[src/rtl/ex_mem_pkg.sv]
// ex_mem_pkg
// Shared definitions for the EX->MEM pipeline register slice:
//   - default field widths used as parameter defaults by the interface/top
//   - stage state encoding (RUN / HALTED, 1 bit, RUN = 0)
//   - the fill bit used to build a bubble (every field all zeros)
package ex_mem_pkg;

    localparam int DEF_NB_DATA     = 32;
    localparam int DEF_NB_REGWR    = 5;
    localparam int DEF_NB_PC       = 7;
    localparam int DEF_NB_MEM_CTRL = 6;
    localparam int DEF_NB_WB_CTRL  = 2;
    localparam int DEF_NB_CNT      = 16;

    typedef enum logic {
        ST_RUN    = 1'b0,
        ST_HALTED = 1'b1
    } state_e;

    // A bubble is every field replicated from this bit. Zeroed MEM/WB
    // controls guarantee no memory write and no register-file write.
    localparam logic BUBBLE_FILL = 1'b0;

endpackage

[src/rtl/ex_mem_pipe_reg_if.sv]
// ex_mem_pipe_reg_if
// Bundles the EX->MEM stage signals (everything except clock and reset).
//   master: the EX side / debug unit, drives *_i plus en_pipeline/flush_i
//   slave : the pipeline register, drives *_o
// Handshake: there is no ready. valid_i qualifies the entry on the edge it
// is sampled; en_pipeline=0 is a stall (stage holds), flush_i replaces the
// incoming entry with a bubble. valid_o qualifies the registered entry.
interface ex_mem_pipe_reg_if
    import ex_mem_pkg::*;
#(
    parameter int NB_DATA     = DEF_NB_DATA,
    parameter int NB_REGWR    = DEF_NB_REGWR,
    parameter int NB_PC       = DEF_NB_PC,
    parameter int NB_MEM_CTRL = DEF_NB_MEM_CTRL,
    parameter int NB_WB_CTRL  = DEF_NB_WB_CTRL,
    parameter int NB_CNT      = DEF_NB_CNT
);
    logic                   en_pipeline;
    logic                   flush_i;
    logic                   valid_i;
    logic                   halt_i;
    logic [NB_DATA-1:0]     data_wr_to_mem_i;
    logic [NB_DATA-1:0]     alu_result_i;
    logic [NB_REGWR-1:0]    writeReg_i;
    logic [NB_PC-1:0]       pc_i;
    logic [NB_MEM_CTRL-1:0] mem_signals_i;
    logic [NB_WB_CTRL-1:0]  wb_signals_i;

    logic [NB_DATA-1:0]     data_wr_to_mem_o;
    logic [NB_DATA-1:0]     alu_result_o;
    logic [NB_REGWR-1:0]    writeReg_o;
    logic [NB_PC-1:0]       pc_o;
    logic [NB_MEM_CTRL-1:0] mem_signals_o;
    logic [NB_WB_CTRL-1:0]  wb_signals_o;
    logic                   valid_o;
    logic                   halt_o;
    logic                   halted_o;
    logic [NB_CNT-1:0]      count_o;

    modport master (
        output en_pipeline, flush_i, valid_i, halt_i, data_wr_to_mem_i,
               alu_result_i, writeReg_i, pc_i, mem_signals_i, wb_signals_i,
        input  data_wr_to_mem_o, alu_result_o, writeReg_o, pc_o,
               mem_signals_o, wb_signals_o, valid_o, halt_o, halted_o, count_o
    );

    modport slave (
        input  en_pipeline, flush_i, valid_i, halt_i, data_wr_to_mem_i,
               alu_result_i, writeReg_i, pc_i, mem_signals_i, wb_signals_i,
        output data_wr_to_mem_o, alu_result_o, writeReg_o, pc_o,
               mem_signals_o, wb_signals_o, valid_o, halt_o, halted_o, count_o
    );

endinterface

[src/rtl/ex_mem_pipe_reg_pipe_field_reg.sv]
// pipe_field_reg
// One pipeline field: falling-edge register with synchronous active-high
// reset, clear (load a bubble) and load enable. Clear beats load.
//   clk_i, rst_i      : clock (falling edge) and sync reset
//   load_i, clear_i   : load d_i / load the bubble value
//   d_i, q_o          : field in / registered field out
module pipe_field_reg
    import ex_mem_pkg::*;
#(
    parameter int W = 1
) (
    input  logic         clk_i,
    input  logic         rst_i,
    input  logic         load_i,
    input  logic         clear_i,
    input  logic [W-1:0] d_i,
    output logic [W-1:0] q_o
);
    logic [W-1:0] data_q;
    logic [W-1:0] data_d;

    always_comb begin
        data_d = data_q;
        if (clear_i) begin
            data_d = {W{BUBBLE_FILL}};
        end else if (load_i) begin
            data_d = d_i;
        end
    end

    always_ff @(negedge clk_i) begin
        if (rst_i) begin
            data_q <= '0;
        end else begin
            data_q <= data_d;
        end
    end

    assign q_o = data_q;

endmodule

[src/rtl/ex_mem_pipe_reg.sv]
// ex_mem_pipe_reg
// EX->MEM pipeline register with valid tracking, flush, halt capture with a
// sticky freeze, and a saturating count of valid entries loaded.
//   clock_i : clock, all state updates on the falling edge
//   reset_i : synchronous active-high reset
//   bus     : stage inputs/outputs (see ex_mem_pipe_reg_if); halted_o is
//             the FSM state bit (1 = HALTED)
module ex_mem_pipe_reg
    import ex_mem_pkg::*;
#(
    parameter int NB_DATA     = DEF_NB_DATA,
    parameter int NB_REGWR    = DEF_NB_REGWR,
    parameter int NB_PC       = DEF_NB_PC,
    parameter int NB_MEM_CTRL = DEF_NB_MEM_CTRL,
    parameter int NB_WB_CTRL  = DEF_NB_WB_CTRL,
    parameter int NB_CNT      = DEF_NB_CNT
) (
    input logic               clock_i,
    input logic               reset_i,
    ex_mem_pipe_reg_if.slave  bus
);
    state_e            state_q;
    state_e            state_d;
    logic              load;
    logic              clear;
    logic              halt_d;
    logic [NB_CNT-1:0] count_q;
    logic [NB_CNT-1:0] count_d;

    // State register
    always_ff @(negedge clock_i) begin
        if (reset_i) begin
            state_q <= ST_RUN;
        end else begin
            state_q <= state_d;
        end
    end

    // Next state: only a real HALT entry on a normal load enters HALTED;
    // HALTED is left only through reset.
    always_comb begin
        state_d = state_q;
        case (state_q)
            ST_RUN: begin
                if (!bus.flush_i && bus.en_pipeline && bus.valid_i && bus.halt_i) begin
                    state_d = ST_HALTED;
                end
            end
            ST_HALTED: state_d = ST_HALTED;
            default:   state_d = ST_RUN;
        endcase
    end

    // Outputs: flush beats stall; HALTED freezes everything.
    always_comb begin
        load  = 1'b0;
        clear = 1'b0;
        if (state_q == ST_RUN) begin
            if (bus.flush_i) begin
                clear = 1'b1;
            end else if (bus.en_pipeline) begin
                load = 1'b1;
            end
        end
    end

    assign bus.halted_o = (state_q == ST_HALTED);

    // A halt flag on a non-valid entry means nothing downstream.
    assign halt_d = bus.halt_i & bus.valid_i;

    // Retired-entry counter, saturating at all ones.
    always_comb begin
        count_d = count_q;
        if (load && bus.valid_i && (count_q != {NB_CNT{1'b1}})) begin
            count_d = count_q + 1'b1;
        end
    end

    always_ff @(negedge clock_i) begin
        if (reset_i) begin
            count_q <= '0;
        end else begin
            count_q <= count_d;
        end
    end

    assign bus.count_o = count_q;

    pipe_field_reg #(.W(NB_DATA)) u_data (
        .clk_i(clock_i), .rst_i(reset_i), .load_i(load), .clear_i(clear),
        .d_i(bus.data_wr_to_mem_i), .q_o(bus.data_wr_to_mem_o)
    );
    pipe_field_reg #(.W(NB_DATA)) u_alu (
        .clk_i(clock_i), .rst_i(reset_i), .load_i(load), .clear_i(clear),
        .d_i(bus.alu_result_i), .q_o(bus.alu_result_o)
    );
    pipe_field_reg #(.W(NB_REGWR)) u_wreg (
        .clk_i(clock_i), .rst_i(reset_i), .load_i(load), .clear_i(clear),
        .d_i(bus.writeReg_i), .q_o(bus.writeReg_o)
    );
    pipe_field_reg #(.W(NB_PC)) u_pc (
        .clk_i(clock_i), .rst_i(reset_i), .load_i(load), .clear_i(clear),
        .d_i(bus.pc_i), .q_o(bus.pc_o)
    );
    pipe_field_reg #(.W(NB_MEM_CTRL)) u_mem (
        .clk_i(clock_i), .rst_i(reset_i), .load_i(load), .clear_i(clear),
        .d_i(bus.mem_signals_i), .q_o(bus.mem_signals_o)
    );
    pipe_field_reg #(.W(NB_WB_CTRL)) u_wb (
        .clk_i(clock_i), .rst_i(reset_i), .load_i(load), .clear_i(clear),
        .d_i(bus.wb_signals_i), .q_o(bus.wb_signals_o)
    );
    pipe_field_reg #(.W(1)) u_valid (
        .clk_i(clock_i), .rst_i(reset_i), .load_i(load), .clear_i(clear),
        .d_i(bus.valid_i), .q_o(bus.valid_o)
    );
    pipe_field_reg #(.W(1)) u_halt (
        .clk_i(clock_i), .rst_i(reset_i), .load_i(load), .clear_i(clear),
        .d_i(halt_d), .q_o(bus.halt_o)
    );

endmodule

[src/flat_wrapper.sv]
// flat-port wrapper written by rule: the top's interface ports become plain ports
module ex_mem_pipe_reg_flat import ex_mem_pkg::*;
#(
    parameter int NB_DATA     = DEF_NB_DATA,
    parameter int NB_REGWR    = DEF_NB_REGWR,
    parameter int NB_PC       = DEF_NB_PC,
    parameter int NB_MEM_CTRL = DEF_NB_MEM_CTRL,
    parameter int NB_WB_CTRL  = DEF_NB_WB_CTRL,
    parameter int NB_CNT      = DEF_NB_CNT
)
  (clock_i, reset_i, bus_en_pipeline, bus_flush_i, bus_valid_i, bus_halt_i, bus_data_wr_to_mem_i, bus_alu_result_i, bus_writeReg_i, bus_pc_i, bus_mem_signals_i, bus_wb_signals_i, bus_data_wr_to_mem_o, bus_alu_result_o, bus_writeReg_o, bus_pc_o, bus_mem_signals_o, bus_wb_signals_o, bus_valid_o, bus_halt_o, bus_halted_o, bus_count_o);
  ex_mem_pipe_reg_if #(.NB_DATA(NB_DATA), .NB_REGWR(NB_REGWR), .NB_PC(NB_PC), .NB_MEM_CTRL(NB_MEM_CTRL), .NB_WB_CTRL(NB_WB_CTRL), .NB_CNT(NB_CNT)) bus_i ();
  input logic clock_i;
  input logic reset_i;
  input wire logic [$bits(bus_i.en_pipeline)-1:0] bus_en_pipeline;
  input wire logic [$bits(bus_i.flush_i)-1:0] bus_flush_i;
  input wire logic [$bits(bus_i.valid_i)-1:0] bus_valid_i;
  input wire logic [$bits(bus_i.halt_i)-1:0] bus_halt_i;
  input wire logic [$bits(bus_i.data_wr_to_mem_i)-1:0] bus_data_wr_to_mem_i;
  input wire logic [$bits(bus_i.alu_result_i)-1:0] bus_alu_result_i;
  input wire logic [$bits(bus_i.writeReg_i)-1:0] bus_writeReg_i;
  input wire logic [$bits(bus_i.pc_i)-1:0] bus_pc_i;
  input wire logic [$bits(bus_i.mem_signals_i)-1:0] bus_mem_signals_i;
  input wire logic [$bits(bus_i.wb_signals_i)-1:0] bus_wb_signals_i;
  output wire logic [$bits(bus_i.data_wr_to_mem_o)-1:0] bus_data_wr_to_mem_o;
  output wire logic [$bits(bus_i.alu_result_o)-1:0] bus_alu_result_o;
  output wire logic [$bits(bus_i.writeReg_o)-1:0] bus_writeReg_o;
  output wire logic [$bits(bus_i.pc_o)-1:0] bus_pc_o;
  output wire logic [$bits(bus_i.mem_signals_o)-1:0] bus_mem_signals_o;
  output wire logic [$bits(bus_i.wb_signals_o)-1:0] bus_wb_signals_o;
  output wire logic [$bits(bus_i.valid_o)-1:0] bus_valid_o;
  output wire logic [$bits(bus_i.halt_o)-1:0] bus_halt_o;
  output wire logic [$bits(bus_i.halted_o)-1:0] bus_halted_o;
  output wire logic [$bits(bus_i.count_o)-1:0] bus_count_o;
  assign bus_i.en_pipeline = bus_en_pipeline;
  assign bus_i.flush_i = bus_flush_i;
  assign bus_i.valid_i = bus_valid_i;
  assign bus_i.halt_i = bus_halt_i;
  assign bus_i.data_wr_to_mem_i = bus_data_wr_to_mem_i;
  assign bus_i.alu_result_i = bus_alu_result_i;
  assign bus_i.writeReg_i = bus_writeReg_i;
  assign bus_i.pc_i = bus_pc_i;
  assign bus_i.mem_signals_i = bus_mem_signals_i;
  assign bus_i.wb_signals_i = bus_wb_signals_i;
  assign bus_data_wr_to_mem_o = bus_i.data_wr_to_mem_o;
  assign bus_alu_result_o = bus_i.alu_result_o;
  assign bus_writeReg_o = bus_i.writeReg_o;
  assign bus_pc_o = bus_i.pc_o;
  assign bus_mem_signals_o = bus_i.mem_signals_o;
  assign bus_wb_signals_o = bus_i.wb_signals_o;
  assign bus_valid_o = bus_i.valid_o;
  assign bus_halt_o = bus_i.halt_o;
  assign bus_halted_o = bus_i.halted_o;
  assign bus_count_o = bus_i.count_o;
  ex_mem_pipe_reg #(.NB_DATA(NB_DATA), .NB_REGWR(NB_REGWR), .NB_PC(NB_PC), .NB_MEM_CTRL(NB_MEM_CTRL), .NB_WB_CTRL(NB_WB_CTRL), .NB_CNT(NB_CNT)) u_core (.clock_i(clock_i), .reset_i(reset_i), .bus(bus_i));
endmodule
[config.mk]
export PLATFORM = asap7
export DESIGN_NAME = ex_mem_pipe_reg_flat
export DESIGN_NICKNAME = d
export VERILOG_FILES = /design/src/rtl/ex_mem_pkg.sv /design/src/rtl/ex_mem_pipe_reg_if.sv /design/src/rtl/ex_mem_pipe_reg_pipe_field_reg.sv /design/src/rtl/ex_mem_pipe_reg.sv /design/src/flat_wrapper.sv
export SDC_FILE = /design/constraint.sdc
export NUM_CORES = 1
export LEC_CHECK = 0
export ABC_AREA = 1
export BUFFER_PORTS_ARGS = -buffer_cell BUFx2_ASAP7_75t_R
export CAP_MARGIN = 20
export CORE_ASPECT_RATIO = 0.9
export CORE_MARGIN = 0.5
export CORE_UTILIZATION = 55
export CORNER = BC
export CTS_CLUSTER_SIZE = 12
export DETAILED_ROUTE_END_ITERATION = 6
export PLACE_DENSITY = 0.88
export SYNTH_ARGS = -nofsm -noshare
export SYNTH_HDL_FRONTEND = slang
export SYNTH_SLANG_ARGS = --single-unit
export TNS_END_PERCENT = 100
[constraint.sdc]
# times in ps, capacitances in fF
create_clock -name clock_i -period 285 [get_ports clock_i]
set_input_delay 42.75 -clock clock_i [delete_from_list [all_inputs] [get_ports clock_i]]
set_output_delay 42.75 -clock clock_i [all_outputs]
set_load 1 [all_outputs]
[asap7_excerpts/config.mk]
# From asap7/config.mk (excerpt)
# The design's config.mk overrides what is set with ?=.
export DONT_USE_CELLS          = *x1p*_ASAP7* *xp*_ASAP7*
export DONT_USE_CELLS          += SDF* ICG*
export PLACE_DENSITY ?= 0.60
export MIN_ROUTING_LAYER       ?= M2
export MIN_CLK_ROUTING_LAYER   ?= M4
export MAX_ROUTING_LAYER       ?= M7
[asap7_excerpts/tech.lef]
# From asap7/lef/asap7_tech_1x_201209.lef (excerpt)
LAYER M2
  TYPE ROUTING ;
  DIRECTION HORIZONTAL ;
  WIDTH 0.018 ;
  PITCH 0.045 0.036 ;
END M2
LAYER M3
  TYPE ROUTING ;
  DIRECTION VERTICAL ;
  PITCH 0.036 ;
  WIDTH 0.018 ;
END M3
LAYER M4
  TYPE ROUTING ;
  DIRECTION HORIZONTAL ;
  PITCH 0.048 ;
  WIDTH 0.024 ;
END M4
LAYER M5
  TYPE ROUTING ;
  DIRECTION VERTICAL ;
  PITCH 0.048 ;
  WIDTH 0.024 ;
END M5
LAYER M6
  TYPE ROUTING ;
  DIRECTION HORIZONTAL ;
  PITCH 0.064 ;
  WIDTH 0.032 ;
END M6
LAYER M7
  TYPE ROUTING ;
  DIRECTION VERTICAL ;
  PITCH 0.064 ;
  WIDTH 0.032 ;
  TYPE ROUTING ;
  DIRECTION VERTICAL ;
END M7
# From asap7/lef/asap7sc7p5t_28_R_1x_220121a.lef (excerpt)
SITE asap7sc7p5t
  CLASS CORE ;
  SIZE 0.054 BY 0.270 ;
END asap7sc7p5t
[asap7_excerpts/setRC.tcl]
# From asap7/setRC.tcl (excerpt)
# Resistance in kohm and capacitance in fF, per um of wire. Final timing uses extracted values instead.
set_layer_rc -layer M2 -resistance 4.62311E-02 -capacitance 1.84542E-01
set_layer_rc -layer M3 -resistance 3.63251E-02 -capacitance 1.53955E-01
set_layer_rc -layer M4 -resistance 2.03083E-02 -capacitance 1.89434E-01
set_layer_rc -layer M5 -resistance 1.93005E-02 -capacitance 1.71593E-01
set_layer_rc -layer M6 -resistance 1.18619E-02 -capacitance 1.76146E-01
set_layer_rc -layer M7 -resistance 1.25311E-02 -capacitance 1.47030E-01
set_wire_rc -signal -resistance 3.23151E-02 -capacitance 1.73323E-01
set_wire_rc -clock -resistance 5.13971E-02 -capacitance 1.44549E-01
[asap7_excerpts/cells.lib]
/* Parts of the Liberty data used for synthesis and timing (excerpt, values as in the source).
   Cells: for some kinds of gate, the type with the most instances after synthesis of the first run.
   All files have the units and conditions of the first. Everything else is left out. */
/* asap7/lib/NLDM/asap7sc7p5t_INVBUF_RVT_FF_nldm_220122.lib.gz */
library (asap7sc7p5t_INVBUF_RVT_FF_nldm_211120) {
  delay_model : table_lookup;
  capacitive_load_unit (1,ff);
  leakage_power_unit : "1pW";
  time_unit : "1ps";
  voltage_unit : "1V";
  nom_temperature : 0;
  nom_voltage : 0.77;
  operating_conditions (PVT_0P77V_0C) {
    process : 1;
    temperature : 0;
    voltage : 0.77;
  }
  cell (INVx1_ASAP7_75t_R) {
    area : 0.04374;
    leakage_power () {
      value : 32.6162;
    }
    pin (Y) {
      direction : output;
      function : "!A";
    }
    pin (A) {
      direction : input;
      capacitance : 0.683716;
    }
  }
}
/* asap7/lib/NLDM/asap7sc7p5t_OA_RVT_FF_nldm_211120.lib.gz */
library (asap7sc7p5t_OA_RVT_FF_nldm_211120) {
  cell (OA21x2_ASAP7_75t_R) {
    area : 0.10206;
    leakage_power () {
      value : 118.393;
    }
    pin (Y) {
      direction : output;
      function : "(A1 * B) + (A2 * B)";
    }
    pin (A1) {
      direction : input;
      capacitance : 0.618357;
    }
    pin (A2) {
      direction : input;
      capacitance : 0.64849;
    }
    pin (B) {
      direction : input;
      capacitance : 0.636321;
    }
  }
}
/* asap7/lib/NLDM/asap7sc7p5t_SIMPLE_RVT_FF_nldm_211120.lib.gz */
library (asap7sc7p5t_SIMPLE_RVT_FF_nldm_250407) {
  cell (NOR2x1_ASAP7_75t_R) {
    area : 0.08748;
    cell_leakage_power : 45.8729;
    leakage_power () {
      value : 45.8729;
    }
    pin (Y) {
      direction : output;
      function : "(!A * !B)";
    }
    pin (A) {
      direction : input;
      capacitance : 1.08944;
    }
    pin (B) {
      direction : input;
      capacitance : 1.10419;
    }
  }
}
/* asap7/lib/NLDM/asap7sc7p5t_SEQ_RVT_FF_nldm_220123.lib */
library (asap7sc7p5t_SEQ_RVT_FF_nldm_220123) {
  cell (DFFLQNx1_ASAP7_75t_R) {
    area : 0.2916;
    leakage_power () {
      value : 150.698;
    }
    pin (QN) {
      direction : output;
      function : "IQN";
    }
    pin (CLK) {
      direction : input;
      capacitance : 0.522936;
    }
    pin (D) {
      direction : input;
      capacitance : 0.620617;
    }
    ff (IQN,IQNN) {
      clocked_on : "!CLK";
      next_state : "!D";
    }
  }
}
# Word-level counts from Yosys, hierarchy flattened
# Cells that the tools add are included.
[totals]
ff_bits = 103
in_bits = 90
output_inout_bits = 103
wordCells = 28
[classes]
addsub = 1
n_eq_ne = 1
muxes = 7
n_bitwise = 2
reduce_logical = 7
[op_table]
columns = ["cell", "count"]
rows = [
  ["adder 16 x 1 -> 16 bit (second input constant)", 1],
  ["!= test 16 bit (second input constant)", 1],
  ["2-to-1 mux 1 bit", 6],
  ["logical AND 1 bit", 5],
  ["case mux 1 bit (2 select lines)", 1],
  ["OR reduction 2 bit", 1],
  ["bitwise AND 1 bit", 1],
  ["zero test 1 bit", 1],
  ["NOT 1 bit", 1],
]

# Longest topological paths before layout
# Gate-level depths: netlist of the first run.
[logic_depth]
ltp_word = 6
ltp_mapped = 9
depth_no_buf = 8

# Cells and area by module
# A second synthesis of the first run with hierarchy kept.
[unflattened]
cells_unflattened = 640
hier_area_um2 = 86.824
[by_module_without_submodules]
columns = ["mod", "instances", "cells_each", "area_per_inst_um2", "seq_area_each_um2"]
rows = [
  ["pipe_field_reg at u_core.u_alu ...", 2, 174, 24.771, 9.331],
  ["ex_mem_pipe_reg", 1, 155, 17.744, 4.957],
  ["pipe_field_reg at u_core.u_pc", 1, 40, 6.109, 2.041],
  ["pipe_field_reg at u_core.u_mem", 1, 35, 5.336, 1.750],
  ["pipe_field_reg at u_core.u_wreg", 1, 30, 4.549, 1.458],
  ["pipe_field_reg at u_core.u_halt ...", 2, 9, 0.991, 0.292],
  ["pipe_field_reg at u_core.u_wb", 1, 14, 1.560, 0.583],
]

# The excerpt's cells in the synthesized netlist of the first run
[synth_cells_by_type]
columns = ["lib_cell", "count", "area_um2"]
rows = [
  ["OA21x2", 171, 17.452],
  ["INVx1", 109, 4.768],
  ["DFFLQNx1", 103, 30.035],
  ["NOR2x1", 30, 2.624],
  ["types not in the excerpt (19)", 109, 10.950],
  ["total", 522, 65.829],
]

==> run_results.csv, run 1 <==
group,metric,value,unit
finish,stdcell_count,889,
synth,synth_fa_ha_area_share,0,%
min_path,hold_path_end,"u_core.u_data.q_o[6]",
synth,synth_nets,612,
synth,netlist_instances,522,
route,drc,0,
outcome,status,"complete, but fails checks",
finish,nets,898,
route,antenna_left,0,
critical_path,cp.arrival,266,ps
critical_path,ff2ff_setup_slack,68,ps
critical_path,crit_family,"flip-flops",
critical_path,rr_startpoint,"u_core.bus.count_o[1]",
critical_path,critical-path-max-stage-delay,49,ps
grt,grt_max_degree,32,
sta,final.setup.tns,-1715,ps
pwr,leakagePower,67.2,nW
synth,syn-cell-area,65.8,um2
clock_tree,clock_sinks,103,
placed_design,io_buffers,192,
sta,setup_viol_count_final,103,
run,timing.max_cap.violations,0,
synth,async_reset_ff_share,0,%
critical_path,path_cells,"INVx2 > BUFx3",
critical_path,worstPathRequired,242,ps
route,routed_via_density,6.27,
pwr,pwr_density_cell,11900,nW/um2
sta,grt_setup_unrepaired,"true",
critical_path,slowest_stage,"DFFLQNx1",
min_path,hp-class,"reg2reg",
grt,grt_pass1_wl,2380,um
clock_tree,clk_root_buffer_cell,"BUFx4",
clock_tree,clockBufferDepth,2,
finish,drive_gt1_share,64.8,%
clock_tree,path_clk_slew,21,ps
critical_path,cp-end-kind,"output port",
sta,layout_setup_ws,-23.7,ps
clock_tree,cts_max_level,3,
placed_design,dpl_cell_area,83.4,um2
critical_path,reg2reg_depth,9,
synth,yosysTopAreaCellShare,45.6,%
critical_path,crit_fanout,2,
sta,worst_pin_slew,48.1,ps
floorplanning,dieHeight,11.4,um
sta,relSlewSlack,85.0,%
floorplanning,die_w,12.5,um
route,firstDrtPassIters,4,
clock_tree,cts_tree,"built",
min_path,worstHoldStart,"u_core.u_data.q_o[6]",
synth,synth_flop_cell,"DFFLQNx1",
placed_design,gp_congestion,0.556,
pwr,peakVddDrop,7.33,mV
synth,synthTopCellsByArea,"DFFLQNx1 46%, OA21x2 27%, INVx1 7.2%",
sta,hold_violations,0,
route,post_drt_wl_per_cell,1.79,um
clock_tree,clock_latency,51,ps
clock_tree,cts_buffers,9,
synth,ys_seq_area_share,45.6,%
grt,grt_pass1_vias,5392,
synth,yosysTopAreaCell,"DFFLQNx1",
synth,syn_avg_cell_area,0.126,um2
route,routed_wl,1590,um
floorplanning,initial_core_util,56.0,%
critical_path,cp.buffers_inverters,2,
sta,fin_skew,3.22,ps
clock_tree,ctsHoldBuffers,0,
min_path,holdPathStages,2,
critical_path,rr_endpoint,"u_core.bus.count_o[3]",
placed_design,dp_hpwl,1070,um
floorplanning,die_area,143,um2
synth,synth_compound_area_share,32.6,%
route,vias,5578,
synth,yosys.area_share.simple,10.2,%
route,drt_iter0_drc,75,
finish,n_antenna_cell,0,
placed_design,pre_cts_ws,-34.9,ps
floorplanning,fp.coreArea,117,um2
finish,syn2layout_area_growth,42.9,%
sta,slew_viol_final,0,
grt,grt_overflow,0,
floorplanning,ios,193,
synth,synth_comb_area_leader,"compound AO/OA/AOI/OAI gates",
synth,yosys_warnings,1,
synth,ys_ff_latch,103,
outcome,violations,"negative setup slack",
critical_path,criticalPathCategory,"reg2out",
critical_path,startpoint_type,"flop",
finish,fin_area,94.1,um2
synth,synth.distinct_cells,23,
grt,grt_usage,13.2,%
floorplanning,core.rowCount,38,
placed_design,numPlacedInstances,791,
synth,yosys.area_share.xor_xnor,0.487,%
-- report_power, final --
group | total (W) | switching, W | internal, W
clock | 0.000337 | 0.000190 | 0.000148
sequential | 0.000567 | 0.00000628 | 0.000561
combinational | 0.000212 | 0.0000873 | 0.000124
-- cell type report --
type	count	area, um2
repair buffers	306	26.0
fillers	489	23.4
inverters	110	5.16
well taps	76	2.22
flip-flops and latches	103	30.0
multi-input cells	278	28.8
clock inverters	3	0.277
clock buffers	13	1.62
-- tightest hold or removal path: stages, from the launching register on --
cell and delay (ps):
DFFLQNx1 39, INVx1 8, OA21x2 16
-- through the flow --
| step | hold WS (ps) | util [%] | power [W] |
|---|---|---|---|
| 6_report | 48.0 | 80.1 | 0.00112 |
| 5_1_grt | 49.6 | 80.1 | 0.00114 |
| 4_1_cts | 48.3 | 77.9 | 0.00111 |
| 3_5_place_dp | 50.8 | 71.0 | 0.000768 |
| 3_3_place_gp | 50.9 | 71.0 | 0.000765 |
| 2_1_floorplan | 47.0 | - | 0.000707 |
-- cell usage in the layout (no fill, tap or decap), types with 2 or more instances in the layout --
cell      netlist  layout
AND2x2          8       8
AND3x1          4       3
AO21x1          5       5
AOI21x1        15      15
BUFx2          23      91
BUFx3           6     208
BUFx4           0       9
BUFx6f          2       9
DFFLQNx1      103     103
INVx1         109      98
INVx2           0      10
INVx5           0       2
INVx8           0       2
NAND2x1        17      15
NAND2x2         2       4
NOR2x1         30      29
NOR2x2          5       6
OA21x2        171     171
OAI21x1        13      13
XOR2x2          2       2
-- state kept, by name (all words and copies together), names as in the netlist --
| register | count |
|---|---|
| u_core.bus.count_o | 16 |
| u_core.bus.halted_o | 1 |
| u_core.u_alu.q_o | 32 |
| u_core.u_data.q_o | 32 |
| u_core.u_halt.q_o | 1 |
| u_core.u_mem.q_o | 6 |
| u_core.u_pc.q_o | 7 |
| u_core.u_valid.q_o | 1 |
| u_core.u_wb.q_o | 2 |
| u_core.u_wreg.q_o | 5 |
-- routing by layer --
layer / wire [um] / vias up / global-route usage, %
M1: - / 2217 / -
M2: 534 / 2852 / 26.9
M3: 811 / 390 / 28.2
M4: 184 / 117 / 5.89
M5: 63 / 2 / 3.54
M6: 0 / 0 / 0
M7: 0 / - / 0
-- worst max path at each step --
stage	from	to	cells past startpoint
2_1_floorplan	bus_flush_i	u_core.bus.count_o[6]	7
3_3_place_gp	bus_flush_i	u_core.bus.count_o[10]	9
4_1_cts	u_core.bus.count_o[10]	bus_count_o[10]	2
6_report	u_core.bus.count_o[10]	bus_count_o[10]	2
3_5_place_dp	bus_flush_i	u_core.bus.count_o[10]	9
5_1_grt	u_core.bus.count_o[10]	bus_count_o[10]	2
-- Yosys cell counts (5+ instances only) --
library cell / n
OAI21x1: 13
NOR2x2: 5
NAND2x1: 17
OA21x2: 171
INVx1: 109
AO21x1: 5
BUFx2: 23
BUFx3: 6
DFFLQNx1: 103
AOI21x1: 15
AND2x2: 8
NOR2x1: 30
-- kinds of logic after synthesis --
logic type      Yosys count
xor+xnor                  2
buf+inv                 141
flops                   103
compound gates          206
simple gates             70
-- timing repair --
action,4_1_cts,5_1_grt
setup endpoints to repair,103,103
setup buffers,53,29
gates resized for setup,112,0
Note: power is estimated with default switching activity, not from simulation.
==> run 2, diff against run 1 <==
--- a/config.mk
+++ b/config.mk
@@ -14,7 +14,7 @@
 export CORNER = BC
 export CTS_CLUSTER_SIZE = 12
 export DETAILED_ROUTE_END_ITERATION = 6
-export PLACE_DENSITY = 0.88
+export PLACE_DENSITY = 0.95
 export SYNTH_ARGS = -nofsm -noshare
 export SYNTH_HDL_FRONTEND = slang
 export SYNTH_SLANG_ARGS = --single-unit
==> run_results.csv, run 2 (synthesis results as in run 1) <==
group,metric,value,unit
grt,grt_overflow,0,
critical_path,cp-end-kind,"output port",
finish,fin_area,94.7,um2
sta,grt_setup_unrepaired,"true",
outcome,status,"complete, but fails checks",
placed_design,gp_congestion,0.548,
critical_path,criticalPathCategory,"reg2out",
clock_tree,clock_latency,52,ps
pwr,pwr_density_cell,11800,nW/um2
placed_design,dp_hpwl,1080,um
outcome,violations,"negative setup slack",
sta,setup_viol_count_final,103,
pwr,peakVddDrop,4.28,mV
floorplanning,die_w,12.5,um
clock_tree,path_clk_slew,20,ps
clock_tree,clk_root_buffer_cell,"BUFx4",
finish,syn2layout_area_growth,43.9,%
min_path,hp-class,"reg2reg",
sta,final.setup.tns,-1826,ps
clock_tree,cts_buffers,9,
clock_tree,clock_sinks,103,
critical_path,critical-path-max-stage-delay,46,ps
route,routed_via_density,6.37,
placed_design,dpl_cell_area,83.2,um2
finish,final_core_util,80.6,%
floorplanning,die_area,143,um2
route,drt_iter0_drc,15,
finish,n_antenna_cell,0,
placed_design,pre_cts_ws,-35.3,ps
grt,grt_usage,14.4,%
finish,final_cell_mix,"217 x BUFx3, 171 x OA21x2, 103 x DFFLQNx1, 98 x INVx1, 90 x BUFx2",
finish,nets,906,
critical_path,slowest_stage,"DFFLQNx1",
critical_path,cp.arrival,268,ps
finish,multi_input_area,28.8,um2
route,vias,5716,
finish,final_common_cell,"BUFx3",
sta,worst_pin_slew,51.1,ps
pwr,leakagePower,68.1,nW
sta,relSlewSlack,84.0,%
route,drc,0,
route,routed_wl,1740,um
floorplanning,core.rowCount,38,
finish,fill_cells,477,
clock_tree,cts_tree,"built",
floorplanning,initial_core_util,56.0,%
floorplanning,ios,193,
route,post_drt_wl_per_cell,1.94,um
critical_path,crit_fanout,2,
finish,seq_area,30.0,um2
route,antenna_left,0,
route,firstDrtPassIters,4,
finish,drive_gt1_share,65.2,%
grt,grt_pass1_wl,2530,um
critical_path,startpoint_type,"flop",
sta,fin_skew,3.47,ps
sta,slew_viol_final,0,
floorplanning,fp.coreArea,117,um2
clock_tree,clockBufferDepth,2,
floorplanning,dieHeight,11.4,um
critical_path,worstPathRequired,242,ps
critical_path,path_cells,"INVx1 > BUFx3",
grt,grt_max_degree,33,
sta,layout_setup_ws,-25.9,ps
clock_tree,cts_max_level,3,
grt,grt_pass1_vias,5433,
placed_design,io_buffers,192,
run,timing.max_cap.violations,0,
sta,hold_violations,0,
==> run 2: cell types whose count changed in the layout (fill, tap and decap cells not counted) <==
cell    change
BUFx6f      -1
INVx5       -2
INVx6       +1
BUFx2       -1
BUFx3       +9
INVx3       +1
BUFx4f      +1
==> run 2: worst paths after layout <==
kind / start / slack (ps) / to / depth (start not counted)
worst max-delay path: u_core.bus.count_o[13] / -26 / bus_count_o[13] / 2
worst min register to register: u_core.u_data.q_o[31] / 48 / u_core.u_data.q_o[31] / 2
worst min-delay path: u_core.u_data.q_o[31] / 48 / u_core.u_data.q_o[31] / 2
worst max register to register: u_core.bus.count_o[1] / 70 / u_core.bus.count_o[3] / 9
==> run 2: timing repair <==
item                                   4_1_cts  5_1_grt
endpoints found under the hold margin        0        0
gates resized for setup                    112        0
setup buffers                               54       37
setup endpoints to repair                  103      103
pin swaps                                    0        0
hold buffers                                 0        0
==> run 2: final cells by class <==
class                           instances  share of cell area (%)
Clock buffer                           13                    1.75
Inverter                              110                    5.45
Timing Repair Buffer                  314                    28.1
Sequential cell                       103                    31.7
Tap cell                               76                    2.34
Clock inverter                          3                   0.277
Multi-Input combinational cell        278                    30.4
==> run 2: routing by layer <==
layer | vias up | part of all wire (%) | global-route usage, % | wire length (um)
M7 | - | 0 | 0 | 0
M6 | 0 | 0 | 0 | 0
M5 | 2 | 4.6 | 4.42 | 80
M4 | 129 | 13 | 6.26 | 228
M3 | 489 | 51 | 30.7 | 888
M2 | 2863 | 31 | 28.5 | 543
M1 | 2233 | - | - | -
==> run 2: through the flow <==
step           std cells  total power, W  hold slack [ps]
6_report             897         0.00112             48.3
4_1_cts              860         0.00111             48.5
2_1_floorplan        522        0.000707             47.0
5_1_grt              897         0.00115             49.6
3_3_place_gp         790        0.000764             50.8
3_5_place_dp         790        0.000767             50.9
==> run 2: power breakdown <==
part | internal, W | switching (W) | total (W)
clock network | 0.000151 | 0.000190 | 0.000340
registers | 0.000561 | 0.00000655 | 0.000568
logic | 0.000125 | 0.0000889 | 0.000214
total | 0.000837 | 0.000285 | 0.00112
==> run 2: critical path, delay by kind of cell, from the launching register on <==
family | cells | cell delay [ps]
flops | 1 | 46
buf+inv | 2 | 28
==> run 3, diff against run 2 <==
--- a/config.mk
+++ b/config.mk
@@ -15,6 +15,7 @@
 export CTS_CLUSTER_SIZE = 12
 export DETAILED_ROUTE_END_ITERATION = 6
 export PLACE_DENSITY = 0.95
+export REMOVE_ABC_BUFFERS = 1
 export SYNTH_ARGS = -nofsm -noshare
 export SYNTH_HDL_FRONTEND = slang
 export SYNTH_SLANG_ARGS = --single-unit
==> run_results.csv, run 3 (synthesis results as in run 1) <==
group,metric,value,unit
sta,slew_viol_final,0,
grt,top_usage_layer,"M3",
clock_tree,cts_max_level,3,
route,routed_via_density,6.41,
finish,final_core_util,78.0,%
clock_tree,clk_root_buffer_cell,"BUFx4",
critical_path,slowest_stage,"DFFLQNx1",
grt,grt_pass1_vias,5478,
finish,stdcell_count,863,
finish,final_cell_mix,"184 x BUFx3, 171 x OA21x2, 103 x DFFLQNx1, 100 x INVx1, 89 x BUFx2",
placed_design,dpl_cell_area,82.7,um2
floorplanning,initial_core_util,56.0,%
pwr,pwr_density_cell,12600,nW/um2
sta,setup_viol_count_final,103,
pwr,leakagePower,64.7,nW
finish,drive_gt1_share,63.2,%
critical_path,crit_fanout,3,
critical_path,startpoint_type,"flop",
clock_tree,ctsHoldBuffers,0,
floorplanning,die_area,143,um2
floorplanning,core.rowCount,38,
grt,grt_usage,13.7,%
sta,relSlewSlack,84.9,%
finish,fill_cells,447,
clock_tree,cts_buffers,9,
clock_tree,path_clk_slew,21,ps
finish,multi_input_area,28.5,um2
run,timing.max_cap.violations,0,
route,vias,5528,
grt,grt_max_degree,42,
sta,final.setup.tns,-1835,ps
finish,final_common_cell,"BUFx3",
clock_tree,clock_latency,52,ps
route,firstDrtPassIters,3,
route,post_drt_wl_per_cell,1.81,um
floorplanning,die_w,12.5,um
clock_tree,clockBufferDepth,2,
placed_design,dp_hpwl,1070,um
clock_tree,clock_sinks,103,
finish,seq_area,30.0,um2
route,wl_m3,794,um
grt,grt_pass1_wl,2420,um
route,drt_iter0_drc,34,
clock_tree,cts_tree,"built",
critical_path,crit_family,"flip-flops",
critical_path,criticalPathCategory,"reg2out",
critical_path,worstPathRequired,242,ps
sta,hold_violations,0,
sta,grt_setup_unrepaired,"true",
route,routed_wl,1560,um
grt,grt_overflow,0,
sta,layout_setup_ws,-25.0,ps
outcome,violations,"negative setup slack",
placed_design,io_buffers,192,
grt,grt_util_m2,28.4,%
placed_design,gp_congestion,0.574,
route,drt-m2-wl,524,um
finish,fin_area,91.6,um2
route,antenna_left,0,
sta,fin_skew,3.32,ps
route,drc,0,
pwr,peakVddDrop,4.28,mV
critical_path,cp.arrival,267,ps
outcome,status,"complete, but fails checks",
route,wl_m4,189,um
finish,syn2layout_area_growth,39.2,%
finish,n_antenna_cell,0,
min_path,hp-class,"reg2reg",
grt,m4_usage,6.03,%
sta,worst_pin_slew,48.5,ps
placed_design,numPlacedInstances,789,
critical_path,cp.buffers_inverters,2,
finish,nets,872,
floorplanning,fp.coreArea,117,um2
critical_path,path_cells,"INVx2 > BUFx3",
floorplanning,dieHeight,11.4,um
critical_path,cp-end-kind,"output port",
floorplanning,ios,193,
critical_path,critical-path-max-stage-delay,48,ps
grt,grtUsagem3,28.4,%
-- run 3: layer usage --
layer / vias up / share of wire [%]
M1: 2165 / -
M2: 2832 / 34
M3: 425 / 51
M4: 106 / 12
M5: 0 / 3.5
M6: 0 / 0
M7: - / 0
-- run 3: worst reg2reg max path, stage by stage (launching register included) --
cell,delay (ps)
DFFLQNx1,42
BUFx3,15
BUFx3,14
NOR2x2,11
NAND2x2,22
NOR2x2,25
NAND2x1,32
NAND2x2,22
OAI21x1,19
NOR2x2,9
-- run 3: layout make-up --
| cell class | instances | area share [%] |
|---|---|---|
| Clock buffer | 13 | 2.12 |
| Clock inverter | 3 | 0.366 |
| Multi-Input combinational cell | 278 | 31.1 |
| Timing Repair Buffer | 280 | 25.8 |
| Tap cell | 76 | 2.42 |
| Sequential cell | 103 | 32.8 |
| Inverter | 110 | 5.43 |
-- run 3: per-stage QoR --
step                hold WS, ps  power [W]  setup slack (ps)
floorplan                  47.0   0.000697              -221
global placement           50.9   0.000762             -27.7
detailed placement         50.9   0.000764             -29.9
CTS                        48.4    0.00115             -26.2
global route               50.2    0.00118             -30.4
finish                     48.3    0.00115             -25.0
-- run 3: where the power goes --
part           switching [W]  internal [W]
clock               0.000199      0.000188
combinational      0.0000838      0.000117
sequential        0.00000648      0.000561
total               0.000289      0.000865
-- run 3: path summary, 6_finish.rpt --
check	start	end	slack (ps)	depth (start not counted)
max	u_core.bus.count_o[2]	bus_count_o[2]	-25	2
min	u_core.u_alu.q_o[9]	u_core.u_alu.q_o[9]	48	2
max reg2reg	u_core.bus.count_o[1]	u_core.bus.count_o[3]	68	9
min reg2reg	u_core.u_alu.q_o[9]	u_core.u_alu.q_o[9]	48	2
-- run 3: what timing repair did --
action                                  CTS  global route
setup buffers                            39            19
resized for setup                       112             0
endpoints found under the setup margin  103           103
